This run uses the IHP SG13G2 PDK with a modified .lib file. The gates' delay, capacitance and power values were changed, so the results differ from those of the original IHP SG13G2. The other PDK files (.lef, .gds, wire RC) are unchanged.

===== src/rtl/note_duration_timer_if.sv =====
// -----------------------------------------------------------------------------
// note_duration_timer_if
//   Valid/ready handshake that carries one {note, duration} pair from the song
//   reader (master) to the note duration timer (slave).
//
//   note_valid  master -> slave  offer is present
//   note_ready  slave  -> master timer can take the offer
//   note_in     master -> slave  note code, 0 = rest
//   dur_in      master -> slave  duration in beats
// -----------------------------------------------------------------------------
interface note_duration_timer_if #(
  parameter int NOTE_W = 6,
  parameter int DUR_W  = 6
);
  logic              note_valid;
  logic              note_ready;
  logic [NOTE_W-1:0] note_in;
  logic [DUR_W-1:0]  dur_in;

  modport master (output note_valid, output note_in, output dur_in, input note_ready);
  modport slave  (input note_valid, input note_in, input dur_in, output note_ready);
endinterface


===== src/rtl/note_duration_timer.sv =====
// -----------------------------------------------------------------------------
// note_duration_timer
//   Accepts a {note, duration} pair from the song reader and drives the note to
//   the note player for exactly `duration` beats of the 48 beats/s tick, then
//   pulses note_done for one cycle so the reader can advance.
//
//   clk          system clock
//   rst          synchronous, active-high reset
//   beat_i       one-cycle beat tick (a tick held k cycles counts k beats)
//   play_i       1 = count beats, 0 = pause (beats dropped, state held)
//   stop_i       abort the current note, back to IDLE without note_done
//   note_bus     slave side of the {note, duration} valid/ready handshake
//   note_out_o   note currently sounding, 0 outside PLAYING
//   remaining_o  beats left on the current note
//   busy_o       high while PLAYING
//   note_done_o  one-cycle pulse when a note completes normally
// -----------------------------------------------------------------------------
module note_duration_timer #(
  parameter int NOTE_W = 6,
  parameter int DUR_W  = 6
) (
  input  logic                    clk,
  input  logic                    rst,
  input  logic                    beat_i,
  input  logic                    play_i,
  input  logic                    stop_i,
  note_duration_timer_if.slave    note_bus,
  output logic [NOTE_W-1:0]       note_out_o,
  output logic [DUR_W-1:0]        remaining_o,
  output logic                    busy_o,
  output logic                    note_done_o
);

  typedef enum logic [1:0] {
    ST_IDLE    = 2'd0,
    ST_PLAYING = 2'd1,
    ST_DONE    = 2'd2
  } state_e;

  state_e            state_q;
  logic [NOTE_W-1:0] note_q;
  logic [DUR_W-1:0]  remaining_q;
  logic              ready_q;
  logic              busy_q;
  logic              done_q;

  // Every output is a flop, so nothing on the input side can ripple through
  // to the note player or the song reader in the same cycle.
  // NOTE: rst is sampled on the clock edge (synchronous); it is not in the
  // sensitivity list, and it is the first branch so it overrides stop.
  always_ff @(posedge clk) begin
    if (rst) begin
      // NOTE: all state uses non-blocking assignments so every flop sees the
      // pre-edge values of the others, independent of statement order.
      state_q     <= ST_IDLE;
      note_q      <= '0;
      remaining_q <= '0;
      ready_q     <= 1'b1;
      busy_q      <= 1'b0;
      done_q      <= 1'b0;
    end else if (stop_i) begin
      // Abort wins over beats and over a pending handshake offer.
      state_q     <= ST_IDLE;
      note_q      <= '0;
      remaining_q <= '0;
      ready_q     <= 1'b1;
      busy_q      <= 1'b0;
      done_q      <= 1'b0;
    end else begin
      unique case (state_q)
        ST_IDLE: begin
          done_q <= 1'b0;
          if (note_bus.note_valid) begin
            // A beat on the accept edge is not counted: remaining loads raw.
            state_q     <= ST_PLAYING;
            note_q      <= note_bus.note_in;
            remaining_q <= note_bus.dur_in;
            ready_q     <= 1'b0;
            busy_q      <= 1'b1;
          end
        end

        ST_PLAYING: begin
          // Zero-length notes finish on the next edge without waiting on a beat.
          if (remaining_q == '0) begin
            state_q <= ST_DONE;
            note_q  <= '0;
            busy_q  <= 1'b0;
            done_q  <= 1'b1;
          end else if (play_i && beat_i) begin
            remaining_q <= remaining_q - DUR_W'(1);
            if (remaining_q == DUR_W'(1)) begin
              state_q <= ST_DONE;
              note_q  <= '0;
              busy_q  <= 1'b0;
              done_q  <= 1'b1;
            end
          end
        end

        ST_DONE: begin
          // Ready stays low through DONE so a held offer is taken only once
          // per DONE -> IDLE pass.
          state_q <= ST_IDLE;
          ready_q <= 1'b1;
          done_q  <= 1'b0;
        end

        default: begin
          state_q     <= ST_IDLE;
          note_q      <= '0;
          remaining_q <= '0;
          ready_q     <= 1'b1;
          busy_q      <= 1'b0;
          done_q      <= 1'b0;
        end
      endcase
    end
  end

  assign note_bus.note_ready = ready_q;
  assign note_out_o          = note_q;
  assign remaining_o         = remaining_q;
  assign busy_o              = busy_q;
  assign note_done_o         = done_q;

endmodule


===== src/flat_wrapper.sv =====
// flat-port wrapper written by rule: the top's interface ports become plain ports
module note_duration_timer_flat 
#(
  parameter int NOTE_W = 6,
  parameter int DUR_W  = 6
)
  (clk, rst, beat_i, play_i, stop_i, note_out_o, remaining_o, busy_o, note_done_o, note_bus_note_valid, note_bus_note_in, note_bus_dur_in, note_bus_note_ready);
  note_duration_timer_if #(.NOTE_W(NOTE_W), .DUR_W(DUR_W)) note_bus_i ();
  input  logic clk;
  input  logic rst;
  input  logic beat_i;
  input  logic play_i;
  input  logic stop_i;
  output logic [NOTE_W-1:0] note_out_o;
  output logic [DUR_W-1:0] remaining_o;
  output logic busy_o;
  output logic note_done_o;
  input wire logic [$bits(note_bus_i.note_valid)-1:0] note_bus_note_valid;
  input wire logic [$bits(note_bus_i.note_in)-1:0] note_bus_note_in;
  input wire logic [$bits(note_bus_i.dur_in)-1:0] note_bus_dur_in;
  output wire logic [$bits(note_bus_i.note_ready)-1:0] note_bus_note_ready;
  assign note_bus_i.note_valid = note_bus_note_valid;
  assign note_bus_i.note_in = note_bus_note_in;
  assign note_bus_i.dur_in = note_bus_dur_in;
  assign note_bus_note_ready = note_bus_i.note_ready;
  note_duration_timer #(.NOTE_W(NOTE_W), .DUR_W(DUR_W)) u_core (.clk(clk), .rst(rst), .beat_i(beat_i), .play_i(play_i), .stop_i(stop_i), .note_bus(note_bus_i), .note_out_o(note_out_o), .remaining_o(remaining_o), .busy_o(busy_o), .note_done_o(note_done_o));
endmodule

===== config.mk =====
export PLATFORM = ihp-sg13g2
export DESIGN_NAME = note_duration_timer_flat
export DESIGN_NICKNAME = d
export VERILOG_FILES = /design/src/rtl/note_duration_timer_if.sv /design/src/rtl/note_duration_timer.sv /design/src/flat_wrapper.sv
export SDC_FILE = /design/constraint.sdc
export NUM_CORES = 1
export LEC_CHECK = 0
export ABC_AREA = 0
export BUFFER_PORTS_ARGS = -buffer_cell sg13g2_buf_2
export CAP_MARGIN = 10
export CORE_AREA = 20 20 83 86
export DETAILED_ROUTE_END_ITERATION = 16
export DIE_AREA = 0 0 103 106
export LIB_FILES = /design/modified/sg13g2_stdcell_typ_1p20V_25C.lib
export PLACE_DENSITY = 0.75
export SLEW_MARGIN = 20
export SYNTH_ARGS = -nofsm -noshare
export SYNTH_HDL_FRONTEND = slang
export SYNTH_SLANG_ARGS = --single-unit

===== constraint.sdc =====
create_clock -name clk -period 1.8 [get_ports clk]
set_input_delay 0.09 -clock clk [delete_from_list [all_inputs] [get_ports clk]]
set_output_delay 0.09 -clock clk [all_outputs]
set_load 0.02 [all_outputs]

===== ihp-sg13g2_excerpts/config.mk =====
# From ihp-sg13g2/config.mk (excerpt)
# The design's config.mk overrides what is set with ?=.
export DONT_USE_CELLS += \
sg13g2_lgcp_1 \
sg13g2_sighold \
sg13g2_slgcp_1 \
sg13g2_dfrbp_2
export IO_PLACER_V ?= Metal2
export IO_PLACER_H ?= Metal3
export MIN_ROUTING_LAYER    ?= Metal2
export MAX_ROUTING_LAYER    ?= Metal5

===== ihp-sg13g2_excerpts/tech.lef =====
# From ihp-sg13g2/lef/sg13g2_tech.lef (excerpt)
LAYER Metal1
  TYPE ROUTING ;
  DIRECTION HORIZONTAL ;
  PITCH 0.42 ;
  WIDTH 0.16 ;
END Metal1
LAYER Metal2
  TYPE ROUTING ;
  DIRECTION VERTICAL ;
  PITCH 0.48 ;
  WIDTH 0.20 ;
END Metal2
LAYER Metal3
  TYPE ROUTING ;
  DIRECTION HORIZONTAL ;
  PITCH 0.42 ;
  WIDTH 0.20 ;
END Metal3
LAYER Metal4
  TYPE ROUTING ;
  DIRECTION VERTICAL ;
  PITCH 0.48 ;
  WIDTH 0.20 ;
END Metal4
LAYER Metal5
  TYPE ROUTING ;
  DIRECTION HORIZONTAL ;
  PITCH 0.42 ;
  WIDTH 0.20 ;
END Metal5
# From ihp-sg13g2/lef/sg13g2_stdcell.lef (excerpt)
SITE CoreSite
  CLASS CORE ;
  SIZE 0.48 BY 3.78 ;
END CoreSite

===== ihp-sg13g2_excerpts/setRC.tcl =====
# From ihp-sg13g2/setRC.tcl (excerpt)
# kohm/um and pF/um, for estimates until the routed wires are extracted.
set_layer_rc -layer Metal2 -resistance 2.53519E-03 -capacitance 1.69121E-04
set_layer_rc -layer Metal3 -resistance 1.54329E-03 -capacitance 1.82832E-04
set_layer_rc -layer Metal4 -resistance 6.31424E-04 -capacitance 1.66454E-04
set_layer_rc -layer Metal5 -resistance 6.84051E-04 -capacitance 8.57431E-05
set_wire_rc -signal -resistance 2.07259E-03 -capacitance 1.73072E-04
set_wire_rc -clock -resistance 2.48603E-03 -capacitance 1.44812E-04

===== ihp-sg13g2_excerpts/modified/cells.lib =====
/* modified .lib: these are not the original PDK's values */
/* An excerpt, not the whole library; the values are the modified ones that the flow read. Cells:
   for some kinds of gate, the type with the most total area after synthesis. It also covers part of
   the worst setup path after layout. Some of that path's arcs have their delay table, with only the
   index points near the path's slews and loads. Of an arc's conditions, only those that set its
   delay on the path are kept. Further tables are examples, with their first few index points only.
   Other cells, attributes and tables are omitted. */
/* /design/modified/sg13g2_stdcell_typ_1p20V_25C.lib (modified) */
library (sg13g2_stdcell_typ_1p20V_25C) {
  delay_model : table_lookup;
  capacitive_load_unit (1,pf);
  leakage_power_unit : "1pW";
  time_unit : "1ns";
  voltage_unit : "1V";
  nom_voltage : 1.2;
  power_lut_template (POWER_7x7ds1) {
    variable_1 : input_transition_time;
    variable_2 : total_output_net_capacitance;
  }
  lu_table_template (TIMING_DELAY_7x7ds1) {
    variable_1 : input_net_transition;
    variable_2 : total_output_net_capacitance;
  }
  power_lut_template (passive_POWER_7x1ds1) {
    variable_1 : input_transition_time;
  }
  cell (sg13g2_a22oi_1) {
    area : 10.8486;
    cell_leakage_power : 104.149;
    pin (Y) {
      direction : "output";
      function : "!((A1*A2)+(B1*B2))";
      timing () {
        related_pin : "A1";
        timing_sense : negative_unate;
        timing_type : combinational;
        cell_rise (TIMING_DELAY_7x7ds1) {
          index_1 ("0.0186, 0.0966, 0.174");
          index_2 ("0.001, 0.0234");
          values ( \
            "0.0475863, 0.163284", \
            "0.0721846, 0.192593", \
            "0.0868124, 0.21699" \
          );
        }
      }
    }
    pin (A1) {
      direction : "input";
      capacitance : 0.00353812;
      rise_capacitance : 0.00351185;
      fall_capacitance : 0.00356438;
    }
    pin (A2) {
      direction : "input";
      capacitance : 0.00352909;
      rise_capacitance : 0.00358765;
      fall_capacitance : 0.00347054;
    }
    pin (B1) {
      direction : "input";
      capacitance : 0.00346317;
      rise_capacitance : 0.00361956;
      fall_capacitance : 0.0033068;
    }
    pin (B2) {
      direction : "input";
      capacitance : 0.00343754;
      rise_capacitance : 0.00350982;
      fall_capacitance : 0.00336528;
    }
  }
  cell (sg13g2_and2_1) {
    area : 9.072;
    cell_leakage_power : 79.8138;
    pin (X) {
      direction : "output";
      function : "(A*B)";
      timing () {
        related_pin : "B";
        timing_sense : positive_unate;
        timing_type : combinational;
        cell_fall (TIMING_DELAY_7x7ds1) {
          index_1 ("0.0966, 0.174, 0.3294");
          index_2 ("0.001, 0.0234");
          values ( \
            "0.0554986, 0.0883597", \
            "0.0688913, 0.102521", \
            "0.0879008, 0.123513" \
          );
        }
      }
      internal_power () {
        related_pin : "B";
        rise_power (POWER_7x7ds1) {
          index_1 ("0.0186, 0.0966");
          index_2 ("0.001, 0.0234");
          values ( \
            "0.0142238, 0.0149564", \
            "0.0137751, 0.0144309" \
          );
        }
      }
    }
    pin (A) {
      direction : "input";
      capacitance : 0.0020849;
      rise_capacitance : 0.00208638;
      fall_capacitance : 0.00208341;
    }
    pin (B) {
      direction : "input";
      capacitance : 0.00207962;
      rise_capacitance : 0.00212339;
      fall_capacitance : 0.00203585;
    }
  }
  cell (sg13g2_buf_8) {
    area : 23.5872;
    cell_leakage_power : 609.567;
    pin (X) {
      direction : "output";
      function : "A";
      timing () {
        related_pin : "A";
        timing_sense : positive_unate;
        timing_type : combinational;
        cell_rise (TIMING_DELAY_7x7ds1) {
          index_1 ("0.0186, 0.0966, 0.174");
          index_2 ("0.001, 0.1872");
          values ( \
            "0.0318461, 0.0733653", \
            "0.0533967, 0.0955861", \
            "0.0674173, 0.110726" \
          );
        }
      }
    }
    pin (A) {
      direction : "input";
      capacitance : 0.00856578;
      rise_capacitance : 0.00870885;
      fall_capacitance : 0.00842272;
    }
  }
  cell (sg13g2_dfrbpq_1) {
    area : 48.9888;
    cell_leakage_power : 393.097;
    pin (Q) {
      direction : "output";
      function : "IQ";
      timing () {
        related_pin : "CLK";
        timing_sense : non_unate;
        timing_type : rising_edge;
        cell_fall (TIMING_DELAY_7x7ds1) {
          index_1 ("0.0186, 0.0966");
          index_2 ("0.0234, 0.039, 0.0648");
          values ( \
            "0.154747, 0.180361, 0.222636", \
            "0.182671, 0.208386, 0.250639" \
          );
        }
      }
    }
    pin (CLK) {
      direction : "input";
      capacitance : 0.00329592;
      rise_capacitance : 0.00353353;
      fall_capacitance : 0.00301871;
      internal_power () {
        rise_power (passive_POWER_7x1ds1) {
          index_1 ("0.0186, 0.0966");
          values ( \
            "0.020768, 0.0200417" \
          );
        }
      }
    }
    pin (D) {
      direction : "input";
      capacitance : 0.00168935;
      rise_capacitance : 0.00167734;
      fall_capacitance : 0.00170137;
    }
    pin (RESET_B) {
      direction : "input";
      capacitance : 0.00605313;
      rise_capacitance : 0.00606494;
      fall_capacitance : 0.00604327;
    }
    ff (IQ,IQN) {
      clear : "RESET_B'";
      clocked_on : "CLK";
      next_state : "D";
    }
  }
  cell (sg13g2_inv_1) {
    area : 5.4432;
    cell_leakage_power : 47.2524;
    pin (Y) {
      direction : "output";
      function : "!(A)";
      timing () {
        related_pin : "A";
        timing_sense : negative_unate;
        timing_type : combinational;
        cell_rise (TIMING_DELAY_7x7ds1) {
          index_1 ("0.0186, 0.0966");
          index_2 ("0.001, 0.0234, 0.039");
          values ( \
            "0.0137783, 0.0568809, 0.0858518", \
            "0.0266884, 0.0853439, 0.115469" \
          );
        }
      }
    }
    pin (A) {
      direction : "input";
      capacitance : 0.00286745;
      rise_capacitance : 0.0029192;
      fall_capacitance : 0.00281571;
    }
  }
  cell (sg13g2_mux2_1) {
    area : 18.144;
    cell_leakage_power : 169.974;
    pin (X) {
      direction : "output";
      function : "(!S*A0)+(S*A1)";
      timing () {
        related_pin : "S";
        timing_sense : negative_unate;
        timing_type : combinational;
        when : "(A0 * !A1)";
        cell_rise (TIMING_DELAY_7x7ds1) {
          index_1 ("0.0186, 0.0966");
          index_2 ("0.001, 0.0234, 0.039");
          values ( \
            "0.0843603, 0.134907, 0.166796", \
            "0.10867, 0.159293, 0.191191" \
          );
        }
      }
    }
    pin (A0) {
      direction : "input";
      capacitance : 0.00308641;
      rise_capacitance : 0.00313354;
      fall_capacitance : 0.00303927;
    }
    pin (A1) {
      direction : "input";
      capacitance : 0.00320192;
      rise_capacitance : 0.00324886;
      fall_capacitance : 0.00315498;
    }
    pin (S) {
      direction : "input";
      capacitance : 0.00560584;
      rise_capacitance : 0.00565721;
      fall_capacitance : 0.00555447;
    }
  }
  cell (sg13g2_nand2_1) {
    area : 7.2576;
    cell_leakage_power : 84.4954;
    pin (Y) {
      direction : "output";
      function : "!(A*B)";
    }
    pin (A) {
      direction : "input";
      capacitance : 0.00352083;
      rise_capacitance : 0.00357172;
      fall_capacitance : 0.00346995;
    }
    pin (B) {
      direction : "input";
      capacitance : 0.00363331;
      rise_capacitance : 0.00377716;
      fall_capacitance : 0.00348944;
    }
  }
  cell (sg13g2_nand4_1) {
    area : 10.8864;
    pin (Y) {
      direction : "output";
      function : "!(A*B*C*D)";
      timing () {
        related_pin : "D";
        timing_sense : negative_unate;
        timing_type : combinational;
        cell_fall (TIMING_DELAY_7x7ds1) {
          index_1 ("0.0186, 0.0966, 0.174");
          index_2 ("0.0234, 0.039, 0.0648");
          values ( \
            "0.203494, 0.299082, 0.456709", \
            "0.226188, 0.322058, 0.480322", \
            "0.24448, 0.34077, 0.499009" \
          );
        }
      }
    }
    pin (A) {
      direction : "input";
      capacitance : 0.00350266;
      rise_capacitance : 0.00354101;
      fall_capacitance : 0.00346429;
    }
    pin (B) {
      direction : "input";
      capacitance : 0.00367261;
      rise_capacitance : 0.00379052;
      fall_capacitance : 0.0035547;
    }
    pin (C) {
      direction : "input";
      capacitance : 0.00369547;
      rise_capacitance : 0.00382887;
      fall_capacitance : 0.00356206;
    }
    pin (D) {
      direction : "input";
      capacitance : 0.00365919;
      rise_capacitance : 0.00380795;
      fall_capacitance : 0.00351045;
    }
  }
  cell (sg13g2_nor3_1) {
    area : 9.072;
    cell_leakage_power : 60.8538;
    pin (Y) {
      direction : "output";
      function : "!(A+B+C)";
    }
    pin (A) {
      direction : "input";
      capacitance : 0.00355296;
      rise_capacitance : 0.00350475;
      fall_capacitance : 0.00360115;
    }
    pin (B) {
      direction : "input";
      capacitance : 0.00356627;
      rise_capacitance : 0.00355493;
      fall_capacitance : 0.00357762;
    }
    pin (C) {
      direction : "input";
      capacitance : 0.00342054;
      rise_capacitance : 0.00351189;
      fall_capacitance : 0.00332918;
    }
  }
  cell (sg13g2_nor4_2) {
    area : 21.7728;
    pin (Y) {
      direction : "output";
      function : "!(A+B+C+D)";
      timing () {
        related_pin : "A";
        timing_sense : negative_unate;
        timing_type : combinational;
        cell_rise (TIMING_DELAY_7x7ds1) {
          index_1 ("0.0966, 0.174");
          index_2 ("0.001, 0.0468");
          values ( \
            "0.0696966, 0.210181", \
            "0.0781901, 0.220144" \
          );
        }
      }
    }
    pin (A) {
      direction : "input";
      capacitance : 0.00679548;
      rise_capacitance : 0.00671697;
      fall_capacitance : 0.00687397;
    }
    pin (B) {
      direction : "input";
      capacitance : 0.00674625;
      rise_capacitance : 0.00672578;
      fall_capacitance : 0.00676671;
    }
    pin (C) {
      direction : "input";
      capacitance : 0.00669303;
      rise_capacitance : 0.00672618;
      fall_capacitance : 0.00665988;
    }
    pin (D) {
      direction : "input";
      capacitance : 0.00653008;
      rise_capacitance : 0.00674804;
      fall_capacitance : 0.00631213;
    }
  }
  cell (sg13g2_o21ai_1) {
    area : 9.072;
    cell_leakage_power : 69.652;
    pin (Y) {
      direction : "output";
      function : "!((A1+A2)*B1)";
      timing () {
        related_pin : "A1";
        timing_sense : negative_unate;
        timing_type : combinational;
        cell_rise (TIMING_DELAY_7x7ds1) {
          index_1 ("0.0186, 0.0966, 0.174");
          index_2 ("0.001, 0.0234, 0.039");
          values ( \
            "0.0360944, 0.120759, 0.178731", \
            "0.0514881, 0.138257, 0.196383", \
            "0.0614974, 0.153233, 0.211571" \
          );
        }
      }
      internal_power () {
        related_pin : "B1";
        rise_power (POWER_7x7ds1) {
          index_1 ("0.0186, 0.0966, 0.174");
          index_2 ("0.001, 0.0234, 0.039");
          values ( \
            "0.00288265, 0.00375682, 0.00374384", \
            "0.0026216, 0.00335506, 0.0034214", \
            "0.00287399, 0.00310884, 0.00334094" \
          );
        }
      }
    }
    pin (A1) {
      direction : "input";
      capacitance : 0.00424815;
      rise_capacitance : 0.00436487;
      fall_capacitance : 0.00413144;
    }
    pin (A2) {
      direction : "input";
      capacitance : 0.00420916;
      rise_capacitance : 0.0044447;
      fall_capacitance : 0.00397361;
    }
    pin (B1) {
      direction : "input";
      capacitance : 0.00404413;
      rise_capacitance : 0.00415752;
      fall_capacitance : 0.00393075;
    }
  }
  cell (sg13g2_or2_1) {
    area : 9.072;
    cell_leakage_power : 78.1286;
    pin (X) {
      direction : "output";
      function : "(A+B)";
      timing () {
        related_pin : "A";
        timing_sense : positive_unate;
        timing_type : combinational;
        cell_rise (TIMING_DELAY_7x7ds1) {
          index_1 ("0.0186, 0.0966, 0.174");
          index_2 ("0.001, 0.0234, 0.039");
          values ( \
            "0.028747, 0.0623939, 0.0845447", \
            "0.0477005, 0.0816143, 0.103792", \
            "0.0599235, 0.0942806, 0.116438" \
          );
        }
      }
    }
    pin (A) {
      direction : "input";
      capacitance : 0.00207375;
      rise_capacitance : 0.00206581;
      fall_capacitance : 0.00208168;
    }
    pin (B) {
      direction : "input";
      capacitance : 0.00192958;
      rise_capacitance : 0.00197313;
      fall_capacitance : 0.00188603;
    }
  }
  cell (sg13g2_tiehi) {
    area : 7.2576;
    cell_leakage_power : 42.9689;
    pin (L_HI) {
      direction : "output";
      function : "1";
    }
  }
  cell (sg13g2_xnor2_1) {
    area : 14.5152;
    cell_leakage_power : 171.395;
    pin (Y) {
      direction : "output";
      function : "!(A^B)";
      timing () {
        related_pin : "A";
        timing_sense : non_unate;
        timing_type : combinational;
        cell_rise (TIMING_DELAY_7x7ds1) {
          index_1 ("0.0186, 0.0966");
          index_2 ("0.001, 0.0234, 0.039");
          values ( \
            "0.0462367, 0.158453, 0.234895", \
            "0.0696471, 0.185796, 0.262547" \
          );
        }
      }
    }
    pin (A) {
      direction : "input";
      capacitance : 0.00567801;
      rise_capacitance : 0.00571153;
      fall_capacitance : 0.00564449;
    }
    pin (B) {
      direction : "input";
      capacitance : 0.00513919;
      rise_capacitance : 0.00516071;
      fall_capacitance : 0.00511768;
    }
  }
}

Results with the modified .lib:
* Word-level counts from Yosys, hierarchy flattened
Index checks and enable logic that the tools add are counted.
** Operators by class
- Add/sub/neg operators :: 1
- Equal/unequal tests :: 8
- Muxes and demuxes :: 24
- Bitwise logic cells :: 2
- Reduce and logical (&&, ||, !) cells :: 12
** Operators with widths (number)
- $mux 6 :: 7
- $pmux 6 s3 :: 2
- $mux 1 :: 8
- $mux 2 :: 4
- $reduce_and 4->1 :: 2
- $eq 6x1->1 const B :: 1
- $logic_not 6->1 :: 1
- $ne 3x1->1 const B :: 2
- $sub 6x1->6 const B :: 1
- $ne 2x2->1 const B :: 2
- $pmux 2 s2 :: 1
- $reduce_and 2->1 :: 2
- $reduce_bool 2->1 :: 2
- $pmux 1 s3 :: 1
- $reduce_and 3->1 :: 1
- $reduce_or 3->1 :: 1
- $eq 2x1->1 const B :: 1
- $eq 2x2->1 const B :: 1
- $logic_not 2->1 :: 1
- $ne 2x1->1 const B :: 1
- $not 1->1 :: 2
- $pmux 1 s2 :: 1
- $reduce_or 2->1 :: 1
- $logic_and 1x1->1 :: 1
** Storage, ports and cells
- Flip-flop bits (word level) :: 17
- Input port bits :: 18
- Output and inout port bits :: 15
- Word-level logic and storage cells :: 53

* Depth between registers and ports, before layout
- Word-level depth :: 5
- Mapped depth :: 5
- Gate-level depth less buffers :: 4

* Worst setup path before layout
No wires, ideal clock.
- Kind :: register to register
- Start point :: register u_core.remaining_q[0] (netlist: u_core.remaining_o[0])
- End point :: register u_core.remaining_q[2] (netlist: u_core.remaining_o[2])
- Library setup time :: 0.086 ns
- Arrival time :: 0.708 ns
- Required time :: 1.714 ns
- Setup slack :: 1.007 ns
- Cell stages (with the launch flop) :: 6
- Path buffers :: 1
- Path through :: dfrbpq_1 > buf_8 > nor4_2 > nand4_1 > and2_1 > mux2_1
** Between the ends
- Cells in the longest elaborated chain, start to end :: 4
** RTL lines
- start: declaration :: RTL line note_duration_timer.sv:42 : logic [DUR_W-1:0] remaining_q;
- start signal: assignment :: RTL line note_duration_timer.sv:77 : remaining_q <= note_bus.dur_in;
- start signal: assignment :: RTL line note_duration_timer.sv:91 : remaining_q <= remaining_q - DUR_W'(1);
- $sub 6x1->6 :: RTL line note_duration_timer.sv:91
- $mux 6 :: RTL line note_duration_timer.sv:90 : end else if (play_i && beat_i) begin
- $mux 6 :: RTL line note_duration_timer.sv:85 : if (remaining_q == '0) begin
- $pmux 6 s3 :: RTL line note_duration_timer.sv:70 : unique case (state_q)
Parallel ways exist; a longest one is shown, timed or not. The select of a mux whose other input is x is not followed.
A chain may end at the register's enable or synchronous reset.

* Final worst setup path
Ends and elaborated chain as after synthesis.

* Use of the excerpt's cells after synthesis
** Cells by type
- dfrbpq_1 :: number 17, area of all instances 832.8 sq um
- o21ai_1 :: number 16, area of all instances 145.2 sq um
- and2_1 :: number 11, area of all instances 99.8 sq um
- nand2_1 :: number 13, area of all instances 94.3 sq um
- a22oi_1 :: number 7, area of all instances 75.9 sq um
- nor3_1 :: number 7, area of all instances 63.5 sq um
- buf_8 :: number 2, area of all instances 47.2 sq um
- mux2_1 :: number 2, area of all instances 36.3 sq um
- inv_1 :: number 6, area of all instances 32.7 sq um
- nand4_1 :: number 3, area of all instances 32.7 sq um
- xnor2_1 :: number 2, area of all instances 29.0 sq um
- nor4_2 :: number 1, area of all instances 21.8 sq um
- or2_1 :: number 2, area of all instances 18.1 sq um
- tiehi :: number 1, area of all instances 7.3 sq um
- types not in the excerpt (12) :: number 37, area of all instances 355.6 sq um
- total :: number 127, area of all instances 1892.2 sq um

* Slew, load and delay along the final worst setup path
With extracted wires. A load is pins plus wire; the timer also models wire resistance, so a delay can differ from the table's value at that load.
** Launch
- Kind :: register to register
- Launch clock arrival :: 0.1023 ns
** Arc by arc
- dfrbpq_1 :: timing arc CLK->Q, edges rise->fall, input wire delay 0.0000 ns, input transition 0.0373 ns, output load 0.0438 pF, arc delay 0.1947 ns, output arrival 0.2969 ns
- nor4_2 :: timing arc A->Y, edges fall->rise, input wire delay 0.0002 ns, input transition 0.1027 ns, output load 0.0259 pF, arc delay 0.1467 ns, output arrival 0.4439 ns
- nand4_1 :: timing arc D->Y, edges rise->fall, input wire delay 0.0004 ns, input transition 0.1367 ns, output load 0.0299 pF, arc delay 0.2758 ns, output arrival 0.7201 ns
- and2_1 :: timing arc B->X, edges fall->fall, input wire delay 0.0003 ns, input transition 0.2720 ns, output load 0.0114 pF, arc delay 0.0971 ns, output arrival 0.8176 ns
- mux2_1 :: timing arc S->X, edges fall->rise, input wire delay 0.0001 ns, input transition 0.0287 ns, output load 0.0035 pF, arc delay 0.0931 ns, output arrival 0.9107 ns
** End of the path
- Arrival time :: 0.9107 ns
- Required time :: 1.8158 ns
- Setup slack :: 0.9051 ns

Results with the modified .lib:
==> impl_metrics.env <==
export IMPL_n_tap_cell=0
export IMPL_crit_required_ns=1.82
export IMPL_grt_ovfl_total=0
export IMPL_power_density_nw_per_um2=585
export IMPL_cts_buffer_depth=2
export IMPL_power_switching_mw=0.177
export IMPL_cts_root_buf="buf_2"
export IMPL_post_place_cells=174
export IMPL_finalHoldViolCount=0
export IMPL_initialDrtViolationCount=50
export IMPL_ys_seq_area_frac=0.440
export IMPL_swShare=0.129
export IMPL_ys_warn_count=1
export IMPL_worst_pin_slew_ns=0.272
export IMPL_postCtsResizedCells=0
export IMPL_ant_nets=0
export IMPL_layout_min_cycle_time_ns=0.895
export IMPL_die_w_um=103
export IMPL_critical_path_class="flop to flop"
export IMPL_core_area_um2=3770
export IMPL_place_congestion=0.528
export IMPL_vias=990
export IMPL_grt_setup_unrepaired="no"
export IMPL_cp_end_kind="flop"
export IMPL_syn_avg_cell_area_um2=14.9
export IMPL_post_dp_hpwl_um=3190
export IMPL_fmax_ghz=1.12
export IMPL_setup_viol=0
export IMPL_viasPerCell=5.44
export IMPL_maxSlewViolCount=0
export IMPL_fin_setup_tns_ns=0
export IMPL_antennaDiodeCount=0
export IMPL_pwr_share_clk=0.174
export IMPL_synth_cell_types=26
export IMPL_ctsHoldBuffers=0
export IMPL_grt_pass1_vias=1014
export IMPL_fin_worst_skew_ns=0.00325
export IMPL_start_util=0.501
export IMPL_maxSlewHeadroom=0.892
export IMPL_fin_crit_sh=0.497
export IMPL_pre_cts_slack_ns=0.945
export IMPL_grt_start_max_net_pins=9
export IMPL_nets=199
export IMPL_clkSinkCount=17
export IMPL_die_area_um2=10900
export IMPL_wl_um=3950
export IMPL_worstPathMaxFanout=8
export IMPL_numPortBuffers=32
export IMPL_post_dp_cell_area_um2=2260
export IMPL_clk_pin_slew_ns=0.04
export IMPL_grt_usage=0.0530
export IMPL_layout_drive_gt1_share=0.225
export IMPL_netlist_area_um2=1890
export IMPL_cts_setup_buffers=0
export IMPL_hold_path_class="primary input to flop"
export IMPL_rows=16
export IMPL_critPathArrivalTime_ns=0.91
export IMPL_p_seq_frac=0.729
export IMPL_cts_tree="done"
export IMPL_die_h_um=106
export IMPL_setup_ws_ns=0.905
export IMPL_htree_levels=2
export IMPL_max_cap_viol_count=0
export IMPL_p_int_mw=1.20
export IMPL_cts_made_buffers=5
export IMPL_wl_per_cell_um=21.7
export IMPL_pwr_share_comb=0.097
export IMPL_synth_seq_cells=17
export IMPL_syn_to_final_growth_pct=24.1
export IMPL_leakage_nw=73.2
export IMPL_drt_first_pass_iters=4
export IMPL_design_area_um2=2350
export IMPL_postSynthCellCount=127
export IMPL_drv_fanout=0
export IMPL_outcome="complete, no violations"
export IMPL_drc=0
export IMPL_fillers=215
export IMPL_startpoint_type="flop"
export IMPL_finalNonFillerCells=182
export IMPL_antenna_found_initial=0
export IMPL_ioPinCount=33
export IMPL_ir_drop_uv=4370
export IMPL_grt_pass1_wl_um=6290
export IMPL_clk_insertion_delay_late_ns=0.10
-- final cells by class --
cell class | instances | area [um2] | area share
multi-input cells | 96 | 936 | 0.399
inverters | 6 | 32.7 | 0.0139
clock buffers | 8 | 88.9 | 0.0379
flip-flops and latches | 17 | 833 | 0.355
repair buffers | 38 | 334 | 0.142
tie cells | 17 | 123 | 0.0526
-- metrics by stage --
| step | util | hold slack, ns | total power [mW] |
|---|---|---|---|
| finish | 0.622 | 0.136 | 1.37 |
| global route | 0.622 | 0.133 | 1.41 |
| CTS | 0.622 | 0.131 | 1.38 |
| detailed placement | 0.599 | 0.208 | 1.14 |
| global placement | 0.599 | 0.205 | 1.14 |
| floorplan | - | 0.193 | 1.10 |
-- flip-flops by register name, indices dropped and copies added, names as in the netlist --
register / flops
u_core.note_done_o: 1
u_core.note_bus.note_ready: 1
u_core.remaining_o: 6
u_core.state_q: 2
u_core.busy_o: 1
u_core.note_out_o: 6
-- metal layers --
| layer | vias to the layer above | routed length [um] | global-route usage |
|---|---|---|---|
| Metal2 | 415 | 2270 | 0.150 |
| Metal3 | 24 | 1550 | 0.0727 |
| Metal4 | 0 | 130 | 0.00138 |
| Metal5 | - | 0 | 0 |
| Metal1 | 551 | - | - |
-- worst max-delay path, cell delays in order, from the launching register on --
cell and delay, ns:
dfrbpq_1 0.19, nor4_2 0.15, nand4_1 0.28, and2_1 0.10, mux2_1 0.09
-- power groups by stage --
stage | logic (mW) | registers [mW] | clock network (mW)
finish | 0.134 | 1.00 | 0.239
global route | 0.145 | 1.00 | 0.260
CTS | 0.133 | 1.00 | 0.246
detailed placement | 0.132 | 1.01 | 0
global placement | 0.131 | 1.01 | 0
floorplan | 0.0881 | 1.01 | 0
-- cells in the final DEF (no fill, tap or decap), drive strengths merged --
cell / Yosys / layout
mux2: 2 / 2
a21o: 3 / 3
nand4: 3 / 3
or2: 2 / 2
o21ai: 16 / 16
nor4: 3 / 3
nand2: 13 / 13
buf: 7 / 46
and4: 1 / 1
dfrbpq: 17 / 17
tiehi: 1 / 17
and3: 1 / 1
nor2b: 4 / 4
nand2b: 3 / 3
a21oi: 7 / 7
a22oi: 7 / 7
nor3: 7 / 7
xnor2: 2 / 2
nand3: 4 / 4
nor2: 4 / 4
nand3b: 2 / 2
or4: 1 / 1
and2: 11 / 11
inv: 6 / 6
-- synth_stat cells --
cell type | number | area share
a21o_1 | 3 | 0.020
a21oi_1 | 7 | 0.034
a22oi_1 | 7 | 0.040
and2_1 | 11 | 0.053
and3_1 | 1 | 0.0067
and4_1 | 1 | 0.0077
buf_1 | 5 | 0.019
buf_8 | 2 | 0.025
dfrbpq_1 | 17 | 0.44
inv_1 | 6 | 0.017
mux2_1 | 2 | 0.019
nand2_1 | 13 | 0.050
nand2b_1 | 3 | 0.014
nand3_1 | 4 | 0.019
nand3b_1 | 2 | 0.013
nand4_1 | 3 | 0.017
nor2_1 | 4 | 0.015
nor2b_1 | 4 | 0.019
nor3_1 | 7 | 0.034
nor4_1 | 2 | 0.012
nor4_2 | 1 | 0.012
o21ai_1 | 16 | 0.077
or2_1 | 2 | 0.0096
or4_1 | 1 | 0.0077
tiehi | 1 | 0.0038
xnor2_1 | 2 | 0.015
-- kinds of logic (layout without fill, tap and decap cells) --
logic type / count (synthesis) / count (layout) / synth area share
AND/OR/NAND/NOR: 59 / 59 / 0.290
AO/OA/AOI/OAI: 33 / 33 / 0.171
flip-flops: 17 / 17 / 0.440
buffers and inverters: 13 / 52 / 0.0614
XOR/XNOR: 2 / 2 / 0.0153
multiplexers: 2 / 2 / 0.0192
other: 1 / 17 / 0.00384
-- path summary, 6_finish.rpt --
kind	cells past startpoint	startpoint	slack [ns]	endpoint
setup / recovery	4	u_core.remaining_o[0]$_SDFFE_PP0P_	0.91	u_core.remaining_o[2]$_SDFFE_PP0P_
hold / removal	3	note_bus_note_in[2]	0.14	u_core.note_out_o[2]$_SDFFE_PP0P_
setup reg to reg	4	u_core.remaining_o[0]$_SDFFE_PP0P_	0.91	u_core.remaining_o[2]$_SDFFE_PP0P_
hold reg to reg	2	u_core.note_done_o$_SDFFE_PP0P_	0.21	u_core.note_done_o$_SDFFE_PP0P_
Power figures use the tool's default switching activity.
